===== config.mk =====
export PLATFORM = ihp-sg13g2
export DESIGN_NAME = operand_fetch
export DESIGN_NICKNAME = d
export VERILOG_FILES = /design/src/rtl/operand_fetch.sv
export SDC_FILE = /design/constraint.sdc
export NUM_CORES = 1
export LEC_CHECK = 0
export BUFFER_PORTS_ARGS = -buffer_cell sg13g2_buf_4
export CELL_PAD_IN_SITES_DETAIL_PLACEMENT = 0
export CELL_PAD_IN_SITES_GLOBAL_PLACEMENT = 1
export CORE_UTILIZATION = 40
export CTS_BUF_LIST = sg13g2_buf_8
export CTS_CLUSTER_SIZE = 6
export DETAILED_ROUTE_END_ITERATION = 16
export PLACE_DENSITY_LB_ADDON = 0.15
export SYNTH_ARGS = -nofsm -noshare
export SYNTH_HDL_FRONTEND = slang
export SYNTH_SLANG_ARGS = --single-unit

===== constraint.sdc =====
create_clock -name clk -period 1.8 [get_ports clk]
set_clock_uncertainty 0.05 [all_clocks]
set_input_delay 0 -clock clk [delete_from_list [all_inputs] [get_ports clk]]
set_output_delay 0 -clock clk [all_outputs]
set_load 0.02 [all_outputs]

===== src/rtl/operand_fetch.sv =====
// operand_fetch: source-operand fetch with a RAW scoreboard and a one-entry output buffer.
// Build option FORWARD_EN: a writeback that lands in the same cycle can feed a waiting operand directly.
module operand_fetch #(
  parameter int WIDTH = 32
) (
  input  logic             clk,
  input  logic             reset,
  input  logic             in_valid,
  output logic             in_ready,
  input  logic [3:0]       in_ra1,
  input  logic [3:0]       in_ra2,
  input  logic [3:0]       in_wa,
  input  logic             in_we,
  input  logic [WIDTH-1:0] in_pc,
  output logic [3:0]       rf_ra1,
  output logic [3:0]       rf_ra2,
  input  logic [WIDTH-1:0] rf_rd1,
  input  logic [WIDTH-1:0] rf_rd2,
  input  logic             wb_valid,
  input  logic [3:0]       wb_wa,
  input  logic [WIDTH-1:0] wb_wd,
  output logic             out_valid,
  input  logic             out_ready,
  output logic [WIDTH-1:0] out_op1,
  output logic [WIDTH-1:0] out_op2,
  output logic [3:0]       out_wa,
  output logic             out_we,
  output logic [15:0]      stall_cnt
);

  // state | meaning
  // EMPTY | nothing held for execute, out_valid=0
  // FULL  | one issued instruction held for execute, out_valid=1
  typedef enum logic {EMPTY = 1'b0, FULL = 1'b1} state_t;

  localparam logic [3:0] PC_REG = 4'hF;

  state_t           state_q, state_d;
  logic [14:0]      pending_q, pending_d;
  logic [15:0]      pend_ext;
  logic             src1_pend, src2_pend;
  logic             fwd1, fwd2;
  logic             haz1, haz2;
  logic             hazard, issue;
  logic [WIDTH-1:0] pc_plus8;
  logic [WIDTH-1:0] op1_d, op2_d;

  assign rf_ra1 = in_ra1;
  assign rf_ra2 = in_ra2;

  // r15 reads as the PC, so its slot is tied off and never reports pending
  assign pend_ext  = {1'b0, pending_q};
  assign src1_pend = (in_ra1 != PC_REG) && pend_ext[in_ra1];
  assign src2_pend = (in_ra2 != PC_REG) && pend_ext[in_ra2];

`ifdef FORWARD_EN
  assign fwd1 = src1_pend && wb_valid && (wb_wa == in_ra1);
  assign fwd2 = src2_pend && wb_valid && (wb_wa == in_ra2);
`else
  assign fwd1 = 1'b0;
  assign fwd2 = 1'b0;
`endif

  assign haz1   = src1_pend && !fwd1;
  assign haz2   = src2_pend && !fwd2;
  assign hazard = in_valid && (haz1 || haz2);

  assign in_ready  = reset && !hazard && ((state_q == EMPTY) || out_ready);
  assign issue     = in_valid && in_ready;
  assign out_valid = (state_q == FULL);

  assign pc_plus8 = in_pc + WIDTH'(8);

  always_comb begin
    op1_d = rf_rd1;
    op2_d = rf_rd2;
    if (in_ra1 == PC_REG) begin
      op1_d = pc_plus8;
    end else if (fwd1) begin
      op1_d = wb_wd;
    end
    if (in_ra2 == PC_REG) begin
      op2_d = pc_plus8;
    end else if (fwd2) begin
      op2_d = wb_wd;
    end
  end

  // the set is applied after the clear so a same-cycle issue write wins
  always_comb begin
    pending_d = pending_q;
    for (int i = 0; i < 15; i++) begin
      if (wb_valid && (wb_wa == 4'(i))) begin
        pending_d[i] = 1'b0;
      end
      if (issue && in_we && (in_wa == 4'(i))) begin
        pending_d[i] = 1'b1;
      end
    end
  end

  always_comb begin
    state_d = state_q;
    case (state_q)
      EMPTY: begin
        if (issue) begin
          state_d = FULL;
        end
      end
      FULL: begin
        if (issue) begin
          state_d = FULL;
        end else if (out_ready) begin
          state_d = EMPTY;
        end
      end
      default: state_d = EMPTY;
    endcase
  end

  always_ff @(posedge clk or negedge reset) begin
    if (!reset) begin
      state_q   <= EMPTY;
      pending_q <= '0;
    end else begin
      state_q   <= state_d;
      pending_q <= pending_d;
    end
  end

  always_ff @(posedge clk or negedge reset) begin
    if (!reset) begin
      out_op1 <= '0;
      out_op2 <= '0;
      out_wa  <= '0;
      out_we  <= 1'b0;
    end else if (issue) begin
      out_op1 <= op1_d;
      out_op2 <= op2_d;
      out_wa  <= in_wa;
      out_we  <= in_we;
    end
  end

  always_ff @(posedge clk or negedge reset) begin
    if (!reset) begin
      stall_cnt <= '0;
    end else if (hazard && (stall_cnt != 16'hFFFF)) begin
      stall_cnt <= stall_cnt + 16'd1;
    end
  end

endmodule


; ---- Word-level counts from Yosys, hierarchy flattened
; Cells that the tools add are included.
[totals]
ff_bits = 101
input_bits = 150
out_inout_bits = 95
word_cells = 157
[classes]
addsub = 2
order_cmp = 2
n_eq_ne = 33
muxes = 40
n_bitwise = 1
reduce_logical = 58
[ops]
columns = operator, n
row1 = $eq A4 B4 Y1 const B, 16
row2 = $mux W32, 2
row3 = $logic_and A1 B1 Y1, 38
row4 = $mux W1, 35
row5 = $add A32 B4 Y32 const B, 1
row6 = $eq A4 B3 Y1 const B, 8
row7 = $reduce_bool A2 Y1, 15
row8 = $add A16 B1 Y16 const B, 1
row9 = $eq A4 B2 Y1 const B, 4
row10 = $ne A16 B16 Y1 const B, 1
row11 = $lt A4 B5 Y1 const B, 2
row12 = $bmux W1 S4, 2
row13 = $eq A4 B1 Y1 const B, 2
row14 = $logic_not A4 Y1, 2
row15 = $ne A4 B4 Y1 const B, 2
row16 = $logic_or A1 B1 Y1, 2
row17 = $pmux W1 S2, 1
row18 = $logic_not A1 Y1, 1
row19 = $not A1 Y1, 1

; ---- Longest topological paths before layout
; Gate-level depths: netlist (run 1).
[logic_depth]
depth_word = 12
ltp_mapped = 9
mapped_depth_nobuf = 6

; ---- Worst setup path after synthesis (run 1)
; No wires, ideal clock.
[synth_path]
path_kind = register to register
start = register pending_q[11]
end = register out_op1[0]
setup_time_ns = 0.122
t_arrival_ns = 1.166
t_required_ns = 1.628
path_slack_ns = 0.462
path_stages_with_launch = 9
path_buffers = 2
period_less_slack_ns = 1.338
cell_sequence = dfrbpq_1 mux4_1 o21ai_1 a21oi_1 nor4_2 and2_1 buf_8 buf_8 mux2_1
[synth_via]
elab_chain_len = 9
word_cells_on_any_way = 12
classes_between = 4 x mux / 8 x reduce/logical
[synth_lines]
columns = item, line
row1 = from (decl), 39  ; logic [14:0] pending_q, pending_d;
row2 = from (signal assigned), 127  ; pending_q <= pending_d;
row3 = "$bmux W1 S4, on equally long branches", "53, 54"
row4 = "$mux W1, on equally long branches", "53, 54"
row5 = "$logic_and A1 B1 Y1, on equally long branches", "53, 54"
row6 = $logic_or A1 B1 Y1 (*), 66  ; assign hazard = in_valid && (haz1 || haz2);
row7 = $logic_and A1 B1 Y1 (*), 66
row8 = $logic_not A1 Y1 (*), 68  ; assign in_ready = reset && !hazard && ((state_q == EMPTY) || out_ready);
row9 = $logic_and A1 B1 Y1 (*) (2 in a row), 68
row10 = $logic_and A1 B1 Y1 (*), 69  ; assign issue = in_valid && in_ready;
row11 = to (signal assigned), 138  ; out_op1 <= op1_d;
row12 = to (decl), 24  ; output logic [WIDTH-1:0] out_op1,
; Mark *: on every way between the ends. The rest lies on a longest branch, timed or not. The select of a mux whose other input is x is not followed.
; A chain may end at the register's enable or synchronous reset.

; ---- Worst setup path in the final report (run 1)
[layout_path]
start = register pending_q[6]
end = register out_op1[4]
; The elaborated chain is that of the path after synthesis.

==> impl_metrics.yaml, run 1 <==
global_route:
  antenna_found_initial: 0
  grt_usage: 0.0909
  grt_pass1_wl_um: 39300
  grt_max_degree: 17
  grt-ovfl-total: 0
  grt_pass1_vias: 5465
critical_path:
  critical_path_required_ns: 1.87
  reg2reg_from: "pending_q[6]$_DFFE_PN0P_"
  cpPeakStageDelay_ns: 0.22
  critPathLaunch: "pending_q[6]$_DFFE_PN0P_"
  path_max_fanout: 8
  cp.arrival_ns: 1.71
  startpoint_type: "register"
  timing.critical_path.buf_inv: 2
  crit_family: "simple AND/OR/NAND/NOR gates"
  crit_chain: "mux4_1, nor2_1, nor4_1, nor4_2, and2_1, buf_8, buf_1, mux2_1"
  critical_path_class: "register to register"
  cpMaxStageDelayCell: "nor4_2"
  worst_setup_path_end_kind: "register"
logic_synthesis:
  synthesis.nets: 708
  yosys-top-cells-area: "dfrbpq_1 (48%), mux2_1 (14%), o21ai_1 (8.0%)"
  synth.cell_area_mm2: 0.0103
  syn_inst: 558
  synth_top_area_share: 0.482
  syn_avg_cell_area_um2: 18.4
  synth-seq-area-share: 0.482
  synth-seq-cells: 101
  synth.largest_area_cell: "dfrbpq_1"
  synth_cell_types: 30
  yosysWarnings: 1
clock_tree:
  cts_tree: "done"
  clock_latency_ns: 0.24
  clk_path_buf_depth: 2
  cts_buffers: 17
  cts-root-buf: "buf_8"
  path_clk_slew_ns: 0.03
  clock-sinks: 101
  post-cts-setup-buffer-count: 0
  htreeDepth: 4
detailed_routing:
  metal3_length_um: 11700
  metal2_length_um: 13900
  vias: 5118
  metal4_length_um: 336
  drt_wl_total_um: 26000
  route.detailed.drc: 0
  dr.first_iter.drc_count: 288
  vias_per_cell: 5.83
  first_pass_iters: 4
  drtAntennaViolNets: 0
  wire_per_inst_um: 29.6
sta:
  post-route-period-util: 0.915
  layout_setup_ws_ns: 0.152
  rsz0062_at_grt: "false"
  slew_headroom: 0.848
  setup_violations: 0
  drv_fanout: 1
  fin_setup_tns_ns: 0
  worst_pin_slew_ns: 0.382
  slew_viol_final: 0
  period_needed_ns: 1.65
  hold_viol: 0
  clock.fmax_mhz: 607
placement:
  dp_slack_ns: 0.128
  place_hpwl_um: 20600
  gp_congestion: 0.588
  io_buffers: 212
layout:
  synthToLayoutAreaGrowth_pct: 45.3
  drive_above_1_share: 0.279
  fillerInstances: 1318
  nets: 1019
  insertedDiodeCount: 0
power:
  ir_worst_vdd_v: 0.00519
  powerDensity_mw_per_mm2: 474
  p_leak_uw: 0.788
floorplan:
  start_util: 0.404
  die_area_mm2: 0.0381
  io_pins: 245
  num_rows: 42
  design.core.area_mm2: 0.0254
  n_tap_cell: 0
  fp.dieH_um: 195
  die_w_um: 195
outcome:
  violations: "max-fanout violations"
  status: "complete, but fails checks"
min_path:
  hold_path_class: "input pin to register"
  hold_start: "rf_rd1[16]"
job:
  maxCapViolCount: 0
[worst register-to-register path, stage delays in order, from the launching register on]
cell      delay (ns)
dfrbpq_1        0.20
mux4_1          0.20
nor2_1          0.07
nor4_1          0.07
nor4_2          0.22
and2_1          0.18
buf_8           0.11
buf_1           0.22
mux2_1          0.21
[registers in the layout, summed over array words and instances, names as in the netlist]
| name | cells |
|---|---|
| out_op2 | 32 |
| out_wa | 4 |
| out_we | 1 |
| stall_cnt | 16 |
| out_valid | 1 |
| out_op1 | 32 |
| pending_q | 15 |
[cells in the mapped netlist]
master / n
dfrbpq_1: 101
o21ai_1: 91
mux2_1: 81
nand2_1: 74
buf_1: 34
xor2_1: 33
nand4_1: 21
nand3_1: 18
and4_1: 11
nand2b_1: 9
buf_8: 8
nor2_1: 8
nor3_1: 8
and2_1: 7
and3_1: 7
inv_1: 7
xnor2_1: 7
nor2b_1: 5
buf_2: 4
mux4_1: 4
buf_4: 3
nand3b_1: 3
nor4_1: 3
a21oi_1: 2
a22oi_1: 2
or2_1: 2
or3_1: 2
a21o_1: 1
buf_16: 1
nor4_2: 1
[stage by stage]
step / hold slack [ns] / instances / power (uW) / cell area (um2) / util
floorplan: 0.0414 / 558 / 4730 / 10300 / -
global placement: 0.102 / 780 / 5700 / 13300 / 0.524
detailed placement: 0.102 / 780 / 5720 / 13300 / 0.524
CTS: 0.0000765 / 874 / 7120 / 14800 / 0.585
global route: 0.000789 / 878 / 7350 / 14900 / 0.588
finish: 0.0111 / 878 / 7070 / 14900 / 0.588
[cells by family after synthesis]
logic type,count (synthesis),synth area share
multiplexers,85,0.158
buffers and inverters,57,0.0583
XOR/XNOR,40,0.0566
AO/OA/AOI/OAI,96,0.0856
AND/OR/NAND/NOR,179,0.159
flip-flops,101,0.482
[cell type report]
type	instances	area [um2]	share of cell area
Multi-Input combinational cell	400	4720	0.316
Timing Repair Buffer	342	4750	0.318
Clock inverter	11	59.9	0.00402
Sequential cell	101	4950	0.332
Inverter	7	38.1	0.00256
Clock buffer	17	401	0.0269
[repair_timing]
item,CTS,global route
hold endpoints to repair,76,4
setup endpoints to repair,0,8
hold buffers,66,4
resized for setup,0,1
[path summary, 6_finish.rpt]
check / to / slack, ns / depth (start not counted)
hold reg to reg: stall_cnt[12]$_DFFE_PN0P_ / 0.24 / 1
setup reg to reg: out_op1[4]$_DFFE_PN0P_ / 0.15 / 8
max in group asynchronous: out_op2[6]$_DFFE_PN0P_ / 0.50 / 6
setup / recovery: out_op1[4]$_DFFE_PN0P_ / 0.15 / 8
hold / removal: out_op1[16]$_DFFE_PN0P_ / 0.01 / 4
min in group asynchronous: stall_cnt[6]$_DFFE_PN0P_ / 0.29 / 2
[placed cells by master, fill, tap and decap left out, types with 9 or more instances in the layout]
cell type,instances
buf_8,21
inv_1,18
nand2b_1,9
o21ai_1,91
nand4_1,21
xor2_1,33
and4_1,11
dlygate4sd3_1,70
nand2_1,74
nand3_1,18
buf_2,10
dfrbpq_1,101
buf_4,213
buf_1,45
mux2_1,81
[report_power, final]
part	internal [uW]	switching, uW
registers	3740	233
logic	1030	777
clock network	708	578
[routing by layer]
metal	up-vias	global-route usage	share of wire
Metal2	2373	0.227	0.54
Metal3	76	0.145	0.45
Metal4	0	0.000811	0.013
Metal1	2669	-	-
Metal5	-	0	0
No activity file was read; power rests on OpenSTA's default activity.
==> run 2: changes to the inputs <==
clock period = 1.7 ns   (was 1.8 ns; I/O delays follow)
==> run 2 against run 1 <==
Against the previous run:
- the run still ends with max-fanout violations unresolved
- fmax increased by 6.2%
- non-clock buffer count fell by 1
- critical path depth up 2
- critical path type unchanged
- critical endpoint is now stall_cnt[8]$_DFFE_PN0P_
- largest power group unchanged
==> impl_metrics.yaml, run 2 (synthesis results as in run 1) <==
sta:
  slew_viol_final: 0
  layout_setup_ws_ns: 0.149
  period_needed_ns: 1.55
  fin_setup_tns_ns: 0
  slew_headroom: 0.901
  drv_fanout: 1
  rsz0062_at_grt: "false"
  post-route-period-util: 0.912
  worst_pin_slew_ns: 0.248
  hold_viol: 0
  setup_violations: 0
  clock.fmax_mhz: 645
detailed_routing:
  wire_per_inst_um: 29.2
  first_pass_iters: 4
  vias_per_cell: 5.83
  vias: 5117
  route.detailed.drc: 0
  drt_wl_total_um: 25600
  drtAntennaViolNets: 0
  dr.first_iter.drc_count: 239
power:
  p_clk_frac: 0.181
  power.switching_uw: 1680
  p_leak_uw: 0.789
  p_sw_frac: 0.224
  p_int_uw: 5810
  ir_worst_vdd_v: 0.00619
  pwr-share-comb: 0.258
  powerDensity_mw_per_mm2: 500
  seq_power_share: 0.561
floorplan:
  io_pins: 245
  n_tap_cell: 0
  die_w_um: 195
  fp.dieH_um: 195
  start_util: 0.404
  design.core.area_mm2: 0.0254
  die_area_mm2: 0.0381
  num_rows: 42
layout:
  final_cell_mix: "buf_4 (213), dfrbpq_1 (101), o21ai_1 (91)"
  seqCellArea_mm2: 0.00495
  drive_above_1_share: 0.282
  finish.utilization: 0.590
  insertedDiodeCount: 0
  final_common_cell: "buf_4"
  nets: 1018
  top_regs: "out_op1 (32), out_op2 (32), stall_cnt (16)"
  fillerInstances: 1295
  multi_input_area_mm2: 0.00472
  synthToLayoutAreaGrowth_pct: 45.9
clock_tree:
  path_clk_slew_ns: 0.03
  cts_buffers: 17
  cts_tree: "done"
  clock-sinks: 101
  clock_latency_ns: 0.23
  htreeDepth: 4
  cts-root-buf: "buf_8"
  clk_path_buf_depth: 2
global_route:
  antenna_found_initial: 0
  grt_pass1_wl_um: 39000
  grt-ovfl-total: 0
  grt_usage: 0.0897
  grt_pass1_vias: 5509
  grt_max_degree: 17
critical_path:
  startpoint_type: "register"
  timing.critical_path.buf_inv: 4
  worst_setup_path_end_kind: "register"
  critical_path_required_ns: 1.76
  crit_chain: "mux4_1, nor2_1, nor4_1, nor4_2, buf_2, buf_2, buf_1, buf_2, o21ai_1, nor2b_1"
  crit_family: "simple AND/OR/NAND/NOR gates"
  cpPeakStageDelay_ns: 0.21
  cp.arrival_ns: 1.61
  cpMaxStageDelayCell: "nor4_1"
  critical_path_class: "register to register"
  crit_path_frequent_cell: "buf_2"
  path_max_fanout: 7
min_path:
  hold_path_class: "input pin to register"
job:
  maxCapViolCount: 0
outcome:
  violations: "max-fanout violations"
  status: "complete, but fails checks"
placement:
  place_hpwl_um: 20700
  gp_congestion: 0.581
  dp_slack_ns: 0.0214
  io_buffers: 212
## run 2: changes by cell type in the layout (fill, tap and decap cells not counted), sizes merged
cell	change
buf	+3
dlygate4sd3	-4
## run 2: final timing paths
| path | slack (ns) | endpoint | start | cells past startpoint |
|---|---|---|---|---|
| worst max-delay path | 0.15 | stall_cnt[8]$_DFFE_PN0P_ | pending_q[6]$_DFFE_PN0P_ | 10 |
| worst min-delay path | 0.02 | out_op1[1]$_DFFE_PN0P_ | rf_rd1[1] | 3 |
| worst max register to register | 0.15 | stall_cnt[8]$_DFFE_PN0P_ | pending_q[6]$_DFFE_PN0P_ | 10 |
| worst min register to register | 0.25 | stall_cnt[12]$_DFFE_PN0P_ | stall_cnt[12]$_DFFE_PN0P_ | 1 |
| max in group asynchronous | 0.55 | pending_q[10]$_DFFE_PN0P_ | reset | 5 |
| min in group asynchronous | 0.31 | out_op1[15]$_DFFE_PN0P_ | reset | 2 |
## run 2: per-stage QoR
stage | power (uW) | hold slack [ns] | std cells | cell area, um2
after floorplan | 5010 | 0.0414 | 558 | 10300
after global placement | 6050 | 0.102 | 781 | 13400
after detailed placement | 6080 | 0.102 | 781 | 13400
after CTS | 7540 | 0.000246 | 875 | 14900
after global routing | 7760 | 0.00971 | 877 | 15000
final | 7490 | 0.0198 | 877 | 15000
## run 2: worst register-to-register path, stage by stage (launching register included)
cell and delay (ns):
dfrbpq_1 0.20, mux4_1 0.17, nor2_1 0.04, nor4_1 0.21
nor4_2 0.11, buf_2 0.11, buf_2 0.11, buf_1 0.11
buf_2 0.11, o21ai_1 0.09, nor2b_1 0.11
## run 2: power groups by stage
stage	Clock (uW)	Combinational (uW)	Sequential [uW]
floorplan	0	551	4460
global placement	0	1830	4220
detailed placement	0	1840	4230
CTS	1380	1950	4210
global route	1460	2060	4250
finish	1350	1930	4200
## run 2: metal layers
layer / track usage / routed length, um / vias up
Metal3: 0.145 / 11600 / 71
Metal1: - / - / 2669
Metal5: 0 / 0 / -
Metal2: 0.222 / 13600 / 2377
Metal4: 0 / 320 / 0
## run 2: area by class of cell
type	count	share of cell area
clock inverter	11	0.00400
clock buffer	17	0.0268
inverter	7	0.00255
multi-input combinational	400	0.315
sequential	101	0.331
timing repair buffer	341	0.321
## run 2: what timing repair did
item	4_1_cts	5_1_grt
setup buffers	0	2
endpoints found under the setup margin	0	42
resized for setup	0	4
hold buffers	66	0
endpoints found under the hold margin	81	0
==> run 3: changes to the inputs <==
CAP_MARGIN = 25   (was unset)
CTS_CLUSTER_DIAMETER = 50   (was unset)
MAX_ROUTING_LAYER = Metal4   (was unset)
==> run 3 against run 2 <==
Against the previous run:
- critical path type unchanged
- setup slack barely moved
- via count down 0.72%
- wire length about the same
- sequential share of layout area stayed put
- first-iteration DRC count up 7.1%
- critical path depth is the same
- total power hardly changed
- the run still ends with max-fanout violations unresolved
- largest power group unchanged
- fmax about the same
- die area unchanged
==> impl_metrics.yaml, run 3 (synthesis results as in run 1) <==
global_route:
  grt-ovfl-total: 0
  grt_max_degree: 17
  grt_pass1_wl_um: 39100
  antenna_found_initial: 0
  grt_pass1_vias: 5562
  grt_usage: 0.125
critical_path:
  crit_path_frequent_cell: "buf_2"
  timing.critical_path.buf_inv: 4
  cpMaxStageDelayCell: "nor4_1"
  critical_path_class: "register to register"
  critical_path_required_ns: 1.76
  crit_chain: "mux4_1, nor2_1, nor4_1, nor4_2, buf_2, buf_2, buf_1, buf_2, o21ai_1, nor2b_1"
  startpoint_type: "register"
  worst_setup_path_end_kind: "register"
  crit_family: "simple AND/OR/NAND/NOR gates"
  cp.arrival_ns: 1.61
  cpPeakStageDelay_ns: 0.21
  path_max_fanout: 7
floorplan:
  num_rows: 42
  io_pins: 245
  design.core.area_mm2: 0.0254
  n_tap_cell: 0
  fp.dieH_um: 195
  die_w_um: 195
  start_util: 0.404
  die_area_mm2: 0.0381
power:
  power_uw: 7490
  p_leak_uw: 0.789
  powerDensity_mw_per_mm2: 500
  ir_worst_vdd_v: 0.00623
layout:
  drive_above_1_share: 0.282
  insertedDiodeCount: 0
  final_common_cell: "buf_4"
  nets: 1018
  top_regs: "out_op1 (32), out_op2 (32), stall_cnt (16)"
  synthToLayoutAreaGrowth_pct: 45.9
  final_cell_mix: "buf_4 (213), dfrbpq_1 (101), o21ai_1 (91)"
detailed_routing:
  vias: 5080
  wire_per_inst_um: 29.2
  drtAntennaViolNets: 0
  route.detailed.drc: 0
  vias_per_cell: 5.79
  drt_wl_total_um: 25600
  metal2_length_um: 13800
  metal4_length_um: 231
  metal3_length_um: 11600
  first_pass_iters: 4
  dr.first_iter.drc_count: 256
clock_tree:
  cts-root-buf: "buf_8"
  cts_tree: "done"
  htreeDepth: 4
  clk_path_buf_depth: 2
  cts_buffers: 17
  clock_latency_ns: 0.23
  path_clk_slew_ns: 0.03
  clock-sinks: 101
sta:
  worst_pin_slew_ns: 0.254
  slew_viol_final: 0
  period_needed_ns: 1.55
  rsz0062_at_grt: "false"
  fin_setup_tns_ns: 0
  clock.fmax_mhz: 645
  drv_fanout: 1
  slew_headroom: 0.899
  setup_violations: 0
  hold_viol: 0
  post-route-period-util: 0.912
placement:
  place_hpwl_um: 20700
  gp_congestion: 0.728
  io_buffers: 212
outcome:
  status: "complete, but fails checks"
  violations: "max-fanout violations"
job:
  maxCapViolCount: 0
min_path:
  hold_path_class: "input pin to register"
## run 3: final timing paths
kind	from	endpoint	slack [ns]	cells past startpoint
worst min-delay path	rf_rd1[1]	out_op1[1]$_DFFE_PN0P_	0.02	3
worst min register to register	stall_cnt[3]$_DFFE_PN0P_	stall_cnt[3]$_DFFE_PN0P_	0.25	1
max in group asynchronous	reset	pending_q[10]$_DFFE_PN0P_	0.56	5
worst max register to register	pending_q[6]$_DFFE_PN0P_	stall_cnt[8]$_DFFE_PN0P_	0.15	10
min in group asynchronous	reset	stall_cnt[13]$_DFFE_PN0P_	0.31	2
worst max-delay path	pending_q[6]$_DFFE_PN0P_	stall_cnt[8]$_DFFE_PN0P_	0.15	10
## run 3: area by class of cell
| type | count | area, um2 |
|---|---|---|
| flip-flops and latches | 101 | 4950 |
| fillers | 1295 | 10400 |
| repair buffers | 341 | 4810 |
| multi-input cells | 400 | 4720 |
| clock inverters | 11 | 59.9 |
| inverters | 7 | 38.1 |
| clock buffers | 17 | 401 |
## run 3: what timing repair did
action,CTS,global route
hold endpoints to repair,81,0
hold buffers,66,0
setup endpoints to repair,0,43
resized for setup,0,4
setup buffers,0,2
## run 3: metrics by stage
| stage | worst slack, ns | hold WS, ns | utilization | instance area, um2 | cells |
|---|---|---|---|---|---|
| finish | 0.149 | 0.0196 | 0.590 | 15000 | 877 |
| global route | 0.0131 | 0.00854 | 0.590 | 15000 | 877 |
| CTS | 0.00757 | 0.000246 | 0.589 | 14900 | 875 |
| detailed placement | 0.0214 | 0.102 | 0.528 | 13400 | 781 |
| global placement | 0.0374 | 0.102 | 0.528 | 13400 | 781 |
| floorplan | 0.362 | 0.0414 | - | 10300 | 558 |
## run 3: power by group
| group | internal (uW) | switching, uW | total (uW) |
|---|---|---|---|
| registers | 3960 | 248 | 4200 |
| logic | 1110 | 822 | 1930 |
| clock network | 749 | 603 | 1350 |
| total | 5810 | 1670 | 7490 |
## run 3: layer usage
layer / GRT usage / part of all wire / vias up
Metal1: - / - / 2668
Metal2: 0.224 / 0.54 / 2360
Metal3: 0.144 / 0.45 / 52
Metal4: 0 / 0.0090 / 0
Metal5: - / 0 / -
## run 3: tightest hold or removal path: cells and delay by family
kind / cells / cell delay [ns]
multiplexers: 2 / 0.18
buffers and inverters: 1 / 0.06
